===== config.mk =====
export PLATFORM = ihp-sg13g2
export DESIGN_NAME = examp_req_feeder
export DESIGN_NICKNAME = d
export VERILOG_FILES = /design/src/rtl/examp_req_feeder.sv
export SDC_FILE = /design/constraint.sdc
export NUM_CORES = 1
export LEC_CHECK = 0
export ABC_AREA = 1
export BUFFER_PORTS_ARGS = -buffer_cell sg13g2_buf_2
export CAP_MARGIN = 20
export CORE_MARGIN = 35
export CORE_UTILIZATION = 55
export CTS_CLUSTER_SIZE = 6
export DETAILED_ROUTE_END_ITERATION = 8
export PLACE_DENSITY_LB_ADDON = 0.25
export SKIP_LAST_GASP = 1
export SYNTH_ARGS = -nofsm -noshare
export SYNTH_HDL_FRONTEND = slang
export SYNTH_SLANG_ARGS = --single-unit

===== constraint.sdc =====
create_clock -name clk -period 0.9 [get_ports clk]
set_input_delay 0.18 -clock clk [delete_from_list [all_inputs] [get_ports clk]]
set_output_delay 0.18 -clock clk [all_outputs]
set_load 0.02 [all_outputs]

===== src/rtl/examp_req_feeder.sv =====
// Request-side feeder for one ExampIf port: a small FIFO whose head is held on req_val/req_dat until acknowledged.
// Optional head-drop watchdog enabled by defining EXAMP_REQ_FEEDER_TIMEOUT_EN.
module examp_req_feeder #(
  parameter int DEPTH   = 4,
  parameter int DW      = 8,
  parameter int TIMEOUT = 64
) (
  input  logic                       clk,
  input  logic                       rst,
  input  logic                       in_val,
  input  logic [DW-1:0]              in_dat,
  output logic                       in_rdy,
  output logic                       req_val,
  output logic [DW-1:0]              req_dat,
  input  logic                       out,
  output logic [$clog2(DEPTH+1)-1:0] level,
  output logic                       stray_ack,
  output logic                       timeout
);
  localparam int LW = $clog2(DEPTH+1);
  localparam int PW = $clog2(DEPTH);
  localparam logic [LW-1:0] FULL = LW'(DEPTH);

  if (DEPTH < 2 || (DEPTH & (DEPTH-1)) != 0 || TIMEOUT < 2) begin : g_bad_param
    $error("examp_req_feeder: DEPTH must be a power of 2 >= 2 and TIMEOUT >= 2");
  end

  logic [DW-1:0] mem [DEPTH];
  logic [PW-1:0] rd_ptr, wr_ptr;
  logic          push, pop, drop, adv;

  assign in_rdy  = (level < FULL);
  assign req_val = (level != '0);
  assign req_dat = mem[rd_ptr];
  assign push    = in_val && in_rdy;
  assign pop     = req_val && out;
  assign adv     = pop || drop;

`ifdef EXAMP_REQ_FEEDER_TIMEOUT_EN
  localparam int WW = $clog2(TIMEOUT);
  localparam logic [WW-1:0] WD_MAX = WW'(TIMEOUT-1);
  logic [WW-1:0] wd;

  // An ack in the same cycle takes precedence over the watchdog drop.
  assign drop = req_val && !out && (wd == WD_MAX);

  always_ff @(posedge clk) begin
    if (rst) begin
      wd      <= '0;
      timeout <= 1'b0;
    end else begin
      timeout <= drop;
      if (!req_val || adv) wd <= '0;
      else                 wd <= wd + WW'(1);
    end
  end
`else
  assign drop    = 1'b0;
  assign timeout = 1'b0;
`endif

  always_ff @(posedge clk) begin
    if (push) mem[wr_ptr] <= in_dat;
  end

  always_ff @(posedge clk) begin
    if (rst) begin
      level     <= '0;
      rd_ptr    <= '0;
      wr_ptr    <= '0;
      stray_ack <= 1'b0;
    end else begin
      stray_ack <= out && !req_val;
      if (push) wr_ptr <= wr_ptr + PW'(1);
      if (adv)  rd_ptr <= rd_ptr + PW'(1);
      case ({push, adv})
        2'b10:   level <= level + LW'(1);
        2'b01:   level <= level - LW'(1);
        default: level <= level;
      endcase
    end
  end
endmodule


==> results of run 1 <==
-- final timing paths --
kind	startpoint	slack (ps)	end	cells past startpoint
min	out	130	stray_ack	3
max	register	-180	req_dat[4]	5
min reg2reg	mem[1][7]	290	mem[1][7]	2
max reg2reg	level[2]	10	mem[1][0]	8
-- repair_timing --
| action | CTS | global route |
|---|---|---|
| gates resized for setup | 41 | 26 |
| pin swaps | 10 | 5 |
| setup buffers | 2 | 5 |
| endpoints found under the setup margin | 12 | 34 |
-- cells in the mapped netlist (all sizes together) --
master | instances | share of area
nor2b | 2 | 0.0051
nor3 | 7 | 0.018
nand2b | 1 | 0.0026
and2 | 1 | 0.0026
dfrbpq | 42 | 0.58
nand4 | 1 | 0.0031
inv | 18 | 0.031
nand3 | 3 | 0.0077
tielo | 1 | 0.0021
a22oi | 8 | 0.025
nand2 | 53 | 0.12
a21oi | 27 | 0.071
buf | 9 | 0.033
nor2 | 17 | 0.039
o21ai | 24 | 0.062
tiehi | 1 | 0.0021
-- through the flow --
stage | TNS (ps) | area [sq um] | instances | setup WS (ps)
global placement | 0 | 4160 | 293 | 10.2
finish | -1280 | 4710 | 315 | -177
global route | -2500 | 4710 | 315 | -236
detailed placement | -43.7 | 4160 | 293 | -22.0
CTS | -1040 | 4550 | 310 | -139
floorplan | 0 | 3840 | 256 | 2.95
-- worst max-delay path, cell delays in order (launching register included) --
cell and delay [ps]:
dfrbpq_2 240, inv_4 70, buf_8 90, nand2_2 50
a22oi_1 100, buf_2 130
-- layout make-up --
| cell class | instances | area share |
|---|---|---|
| repair buffers | 53 | 0.133 |
| tie cells | 43 | 0.0663 |
| multi-input cells | 144 | 0.302 |
| flip-flops and latches | 42 | 0.439 |
| inverters | 18 | 0.0258 |
| clock buffers | 9 | 0.0277 |
| clock inverters | 6 | 0.00694 |
-- logic make-up (layout without fill, tap and decap cells) --
family / after synthesis / count (layout) / share of synthesized area
simple gates: 85 / 85 / 0.194
compound gates: 59 / 59 / 0.157
flops: 42 / 42 / 0.581
buf+inv: 27 / 86 / 0.0641
other cells: 2 / 43 / 0.00410
-- state kept, by name, summed over array words and instances (netlist names), named ones only --
| register | count |
|---|---|
| wr_ptr | 2 |
| stray_ack | 1 |
| level | 3 |
| rd_ptr | 2 |
| mem | 32 |
-- routing by layer --
metal,track usage,up-vias
Metal5,0,-
Metal2,0.111,739
Metal1,-,901
Metal4,0,0
Metal3,0.0664,25
-- layout by cell type, fill, tap and decap left out --
master,n
buf_8,10
nand2_1,28
and2_1,1
nor2b_2,1
buf_1,13
o21ai_1,24
nor2b_1,1
nor2_2,12
dfrbpq_2,4
dfrbpq_1,38
buf_2,26
nor3_2,1
nand2b_1,1
nand2_2,25
tiehi,42
inv_4,4
a21oi_1,12
nand3_1,3
inv_2,1
a22oi_1,8
nor3_1,6
a21oi_2,15
nand4_1,1
nor2_1,5
buf_4,13
tielo,1
inv_1,19
-- power groups by stage --
stage / clock network (uW) / logic (uW) / registers [uW]
3_5_place_dp: 0 / 990 / 3430
5_1_grt: 910 / 1360 / 3510
6_report: 825 / 1240 / 3480
3_3_place_gp: 0 / 954 / 3420
2_1_floorplan: 0 / 644 / 3390
4_1_cts: 831 / 1130 / 3440
==> flow_summary.yaml, run 1 <==
status:
  violations: "negative setup slack"
  status: "complete, but fails checks"
pwr:
  p_sw_uw: 1360
  power.share.sequential: 0.628
  p_comb_frac: 0.223
  pwr-share-clk: 0.149
  p_int_uw: 4180
  power.density_nw_per_um2: 1180
  peakVddDrop_mv: 13.7
  power_uw: 5540
  leakagePower_uw: 0.116
  power.share.switching: 0.246
setup_path:
  worstSetupPathType: "reg -> out"
  worst_setup_path_end_kind: "primary output"
  crit_required_ps: 720
  path_max_fanout: 4
  critPathLaunchType: "register"
  arrival_ps: 900
cts:
  clk_pin_slew_worst_paths_ps: 40
  clock_sinks: 42
  tritoncts: "done"
  cts_root_buffer: "buf_4"
  numCtsBuffers: 9
  cts_max_level: 3
  ctsLongestPathBuffers: 2
  hold_buffers: 0
  clkLatencyLatePin_ps: 230
place:
  routabilityCongestion: 0.489
  portBuffers: 25
  dp_hpwl_microns: 5130
timing:
  max_freq_mhz: 928
  grt_setup_unrepaired: "true"
  fin_skew_ps: 3.23
  hold_violations: 0
  setup_violations: 8
  drv_fanout: 0
  slew_viol_final: 0
  fin_crit_ps: 1080
  relSlewSlack: 0.935
  setup_ws_ps: -177
  fin_hold_ws_ps: 132
  final.period_utilization: 1.20
  tightest_slew_ps: 163
cells_and_area:
  antenna_cells: 0
  drive_gt1_frac: 0.356
  ff_latch_area_sq_um: 2060
  post-route-util: 0.777
  syn_to_final_growth_pct: 33.0
  num-fill-cells: 259
  fin_nets: 323
  multi_input_area_sq_um: 1420
worst_hold_path:
  hp-class: "in -> reg"
routing:
  top_layer_used: "Metal4"
  wl_per_cell_microns: 22.5
  routed-via-count: 1665
  routed-wl-metal3_microns: 2910
  metal2_length_microns: 4010
  viasPerCell: 5.29
  drt_iter0_drc: 115
  drc: 0
  metal4_length_microns: 175
  wl_microns: 7100
  drt_pre_antenna_iters: 4
  final_antenna_net_count: 0
die:
  n_tap_cell: 0
  dieArea_sq_um: 22600
  rows: 20
  fp.dieH_microns: 150
  die_width_microns: 150
  ioPinCount: 27
  core_sq_um: 6060
  start_util: 0.584
flow_run:
  drv_cap: 0
grt:
  grt_max_degree: 9
  antenna_found_initial: 0
  overflow: 0
  track_usage: 0.0432
  grt_pass1_vias: 1667
  grt_pass1_wl_microns: 10700
yosys:
  yosysUniqueCellTypes: 24
  synthCells: 215
  yosysWarnings: 1
  yosysSeqAreaShare: 0.581
  ys_ff_latch: 42
  synth_area_sq_um: 3540
  syn_avg_cell_area_sq_um: 16.5
(Power assumes the default switching activity.)
==> inputs of run 2 (changes only) <==
--- a/config.mk
+++ b/config.mk
@@ -12,7 +12,8 @@
 export CORE_UTILIZATION = 55
 export CTS_CLUSTER_SIZE = 6
 export DETAILED_ROUTE_END_ITERATION = 8
-export PLACE_DENSITY_LB_ADDON = 0.25
+export PLACE_DENSITY = 0.79
+export SETUP_SLACK_MARGIN = 0.15
 export SKIP_LAST_GASP = 1
 export SYNTH_ARGS = -nofsm -noshare
 export SYNTH_HDL_FRONTEND = slang
==> flow_summary.yaml, run 2 (same netlist as run 1, synthesis figures left out) <==
die:
  dieArea_sq_um: 22600
  fp.dieH_microns: 150
  ioPinCount: 27
  rows: 20
  die_width_microns: 150
  core_sq_um: 6060
  n_tap_cell: 0
  start_util: 0.584
routing:
  wl_per_cell_microns: 23.7
  wl_microns: 7760
  drc: 0
  routed-via-count: 1755
  drt_pre_antenna_iters: 4
  final_antenna_net_count: 0
  drt_iter0_drc: 133
  viasPerCell: 5.37
cells_and_area:
  antenna_cells: 0
  fin_nets: 334
  syn_to_final_growth_pct: 40.0
  largest_register_ffs: 32
  final_cell_area_sq_um: 4960
  post-route-util: 0.818
  layout.cells.most_common: "tiehi"
  final_cells: 327
  layout_common_cells: "42 x tiehi, 38 x dfrbpq_1, 32 x nand2_1"
  drive_gt1_frac: 0.358
  largestRegisters: "mem (32), level (3)"
  top_register: "mem"
setup_path:
  slowest_stage: "dfrbpq_2"
  crit_required_ps: 720
  worst_setup_path_end_kind: "primary output"
  arrival_ps: 920
  critPathLaunchType: "register"
  critical_path.cell_chain: "buf_8, inv_8, buf_8, nand2_2, a22oi_1, buf_2"
  worstSetupPathType: "reg -> out"
  critPathMaxStageDelay_ps: 210
  path_max_fanout: 7
  critPathMostFrequentCell: "buf_8"
  r2r_slack_ps: -40
grt:
  track_usage: 0.0416
  metal2_usage: 0.104
  grt-busiest-layer: "Metal2"
  grt_pass1_vias: 1704
  overflow: 0
  use_metal4: 0
  antenna_found_initial: 0
  grt_pass1_wl_microns: 10400
  grt_max_degree: 9
  grt_util_metal3: 0.0666
flow_run:
  drv_cap: 0
timing:
  drv_fanout: 0
  grt_setup_unrepaired: "true"
  slew_viol_final: 0
  setup_violations: 22
  final.period_utilization: 1.22
  setup_ws_ps: -199
  fin_crit_ps: 1100
  fin_skew_ps: 6.68
  max_freq_mhz: 910
  tightest_slew_ps: 131
  relSlewSlack: 0.948
  hold_violations: 0
pwr:
  power.density_nw_per_um2: 1150
  leakagePower_uw: 0.113
  power_uw: 5720
  peakVddDrop_mv: 9.98
worst_hold_path:
  hp-class: "in -> reg"
cts:
  clk_pin_slew_worst_paths_ps: 50
  cts_root_buffer: "buf_4"
  hold_buffers: 0
  numCtsBuffers: 9
  ctsLongestPathBuffers: 2
  cts_max_level: 3
  clkLatencyLatePin_ps: 230
  tritoncts: "done"
  clock_sinks: 42
place:
  routabilityCongestion: 0.491
  portBuffers: 25
  dp_worst_setup_slack_ps: -0.573
  post_dp_cell_area_sq_um: 4180
  dp_hpwl_microns: 4830
  dp_cells: 288
status:
  violations: "negative setup slack"
  status: "complete, but fails checks"
## run 2: cell type report
cell class | instances | area, sq um
clock buffer | 10 | 138
clock inverter | 6 | 32.7
fill | 216 | 1100
inverter | 18 | 125
multi-input combinational | 144 | 1410
sequential | 42 | 2060
tie | 43 | 312
timing repair buffer | 64 | 875
## run 2: through the flow
| step | setup TNS [ps] | hold WS [ps] |
|---|---|---|
| 2_1_floorplan | 0 | 233 |
| 3_3_place_gp | 0 | 278 |
| 6_report | -1590 | 146 |
| 4_1_cts | -1260 | 138 |
| 5_1_grt | -3300 | 149 |
| 3_5_place_dp | -0.573 | 284 |
## run 2: path summary, 6_finish.rpt
kind / depth (start not counted) / to / startpoint
worst max-delay path: 6 / req_dat[0] / register
worst min-delay path: 3 / stray_ack / out
worst max register to register: 8 / mem[3][1] / level[2]
worst min register to register: 2 / mem[1][2] / mem[1][2]
## run 2: repair_timing
item                       CTS  global route
pin swaps                   13             9
gates resized for setup     35            30
setup buffers               15             8
setup endpoints to repair   49            54
## run 2: where the power goes
part	switching (uW)	internal, uW
clock network	437	400
registers	227	3220
logic	744	690
## run 2: routing by layer
layer / wire [microns] / vias to the layer above
Metal1: - / 917
Metal2: 4320 / 796
Metal3: 3160 / 40
Metal4: 269 / 2
Metal5: 6 / -
## run 2: critical path, delay by kind of cell (launching register included)
kind	cells	cell delay, ps
buf+inv	4	330
flops	1	210
compound gates	1	100
simple gates	1	40
==> inputs of run 3 (changes only) <==
--- a/config.mk
+++ b/config.mk
@@ -8,8 +8,9 @@
 export ABC_AREA = 1
 export BUFFER_PORTS_ARGS = -buffer_cell sg13g2_buf_2
 export CAP_MARGIN = 20
-export CORE_MARGIN = 35
+export CORE_MARGIN = 20
 export CORE_UTILIZATION = 55
+export CTS_BUF_LIST = sg13g2_buf_16
 export CTS_CLUSTER_SIZE = 6
 export DETAILED_ROUTE_END_ITERATION = 8
 export PLACE_DENSITY = 0.79
==> flow_summary.yaml, run 3 (same netlist as run 1, synthesis figures left out) <==
status:
  status: "complete, but fails checks"
  violations: "negative setup slack"
die:
  dieArea_sq_um: 14500
  n_tap_cell: 0
  die_width_microns: 120
  ioPinCount: 27
  start_util: 0.588
  core_sq_um: 6020
  fp.dieH_microns: 120
  rows: 20
cells_and_area:
  num-fill-cells: 183
  layout_common_cells: "42 x tiehi, 38 x dfrbpq_1, 36 x nand2_1"
  ff_latch_area_sq_um: 2060
  syn_to_final_growth_pct: 47.5
  layout.cells.most_common: "tiehi"
  largest_register_ffs: 32
  top_register: "mem"
  fin_nets: 333
  largestRegisters: "mem (32), level (3)"
  antenna_cells: 0
  multi_input_area_sq_um: 1430
  drive_gt1_frac: 0.368
  post-route-util: 0.867
pwr:
  leakagePower_uw: 0.105
  power.density_nw_per_um2: 1340
  peakVddDrop_mv: 9.48
timing:
  setup_ws_ps: -154
  drv_fanout: 0
  fin_setup_tns_ps: -1390
  max_freq_mhz: 949
  final.period_utilization: 1.17
  tightest_slew_ps: 171
  relSlewSlack: 0.932
  setup_violations: 30
  hold_violations: 0
  fin_crit_ps: 1050
  slew_viol_final: 0
  fin_skew_ps: 3.73
  grt_setup_unrepaired: "true"
setup_path:
  worst_setup_path_end_kind: "primary output"
  path_max_fanout: 7
  critPathLaunchType: "register"
  critical_path.cell_chain: "buf_8, a21oi_2, a22oi_1, buf_2"
  arrival_ps: 870
  critPathMaxStageDelay_ps: 240
  worstSetupPathType: "reg -> out"
  crit_required_ps: 720
  slowest_stage: "dfrbpq_2"
worst_hold_path:
  hp-class: "in -> reg"
grt:
  grt_max_degree: 9
  overflow: 0
  antenna_found_initial: 0
  track_usage: 0.0710
  grt_pass1_wl_microns: 11200
  grt_pass1_vias: 1771
cts:
  numCtsBuffers: 9
  cts_root_buffer: "buf_16"
  clock_sinks: 42
  clk_pin_slew_worst_paths_ps: 20
  tritoncts: "done"
  clkLatencyLatePin_ps: 160
  cts_max_level: 3
  hold_buffers: 0
  ctsLongestPathBuffers: 2
routing:
  drt_iter0_drc: 147
  wl_microns: 8120
  wl_per_cell_microns: 24.9
  drc: 0
  drt_pre_antenna_iters: 4
  viasPerCell: 5.76
  final_antenna_net_count: 0
  routed-via-count: 1878
place:
  dp_hpwl_microns: 4450
  portBuffers: 25
  routabilityCongestion: 0.483
flow_run:
  drv_cap: 0
[run 3: per-layer routing]
metal / wire, microns / vias to the layer above / GRT usage
Metal1: - / 921 / -
Metal5: 0 / - / 0
Metal4: 527 / 0 / 0.00134
Metal3: 2880 / 80 / 0.0957
Metal2: 4710 / 877 / 0.201
[run 3: final cells by class]
type                    instances  share of cell area
clock buffers                   9              0.0782
clock inverters                 7             0.00730
inverters                      18              0.0240
multi-input cells             144               0.273
flip-flops and latches         42               0.395
tie cells                      43              0.0598
repair buffers                 63               0.162
[run 3: per-stage QoR]
step	hold slack (ps)	power, uW	instances	instance area (sq um)	setup slack [ps]
after CTS	202	6760	321	4990	-117
after global routing	237	7240	326	5220	-209
after floorplan	233	4100	256	3920	3.65
after global placement	279	4390	290	4200	25.1
after detailed placement	284	4440	290	4200	-11.2
final	231	7000	326	5220	-154
[run 3: final timing paths]
path | depth (start not counted) | slack [ps] | startpoint | endpoint
max reg2reg | 6 | -60 | level[2] | mem[0][6]
min | 3 | 230 | out | stray_ack
max | 4 | -150 | register | req_dat[3]
min reg2reg | 2 | 290 | mem[0][0] | mem[0][0]
[run 3: repair_timing]
action	4_1_cts	5_1_grt
gates resized for setup	37	31
pin swaps	15	11
setup buffers	15	5
setup endpoints to repair	48	53
[run 3: critical path, delay by kind of cell, from the launching register on]
family	cells	cell delay (ps)
AOI/OAI and AO/OA	2	210
buffers and inverters	2	260
DFF	1	240
[run 3: report_power, final]
part	total (uW)	internal, uW	switching, uW
combinational	1410	652	753
sequential	3490	3240	251
clock	2100	1470	630
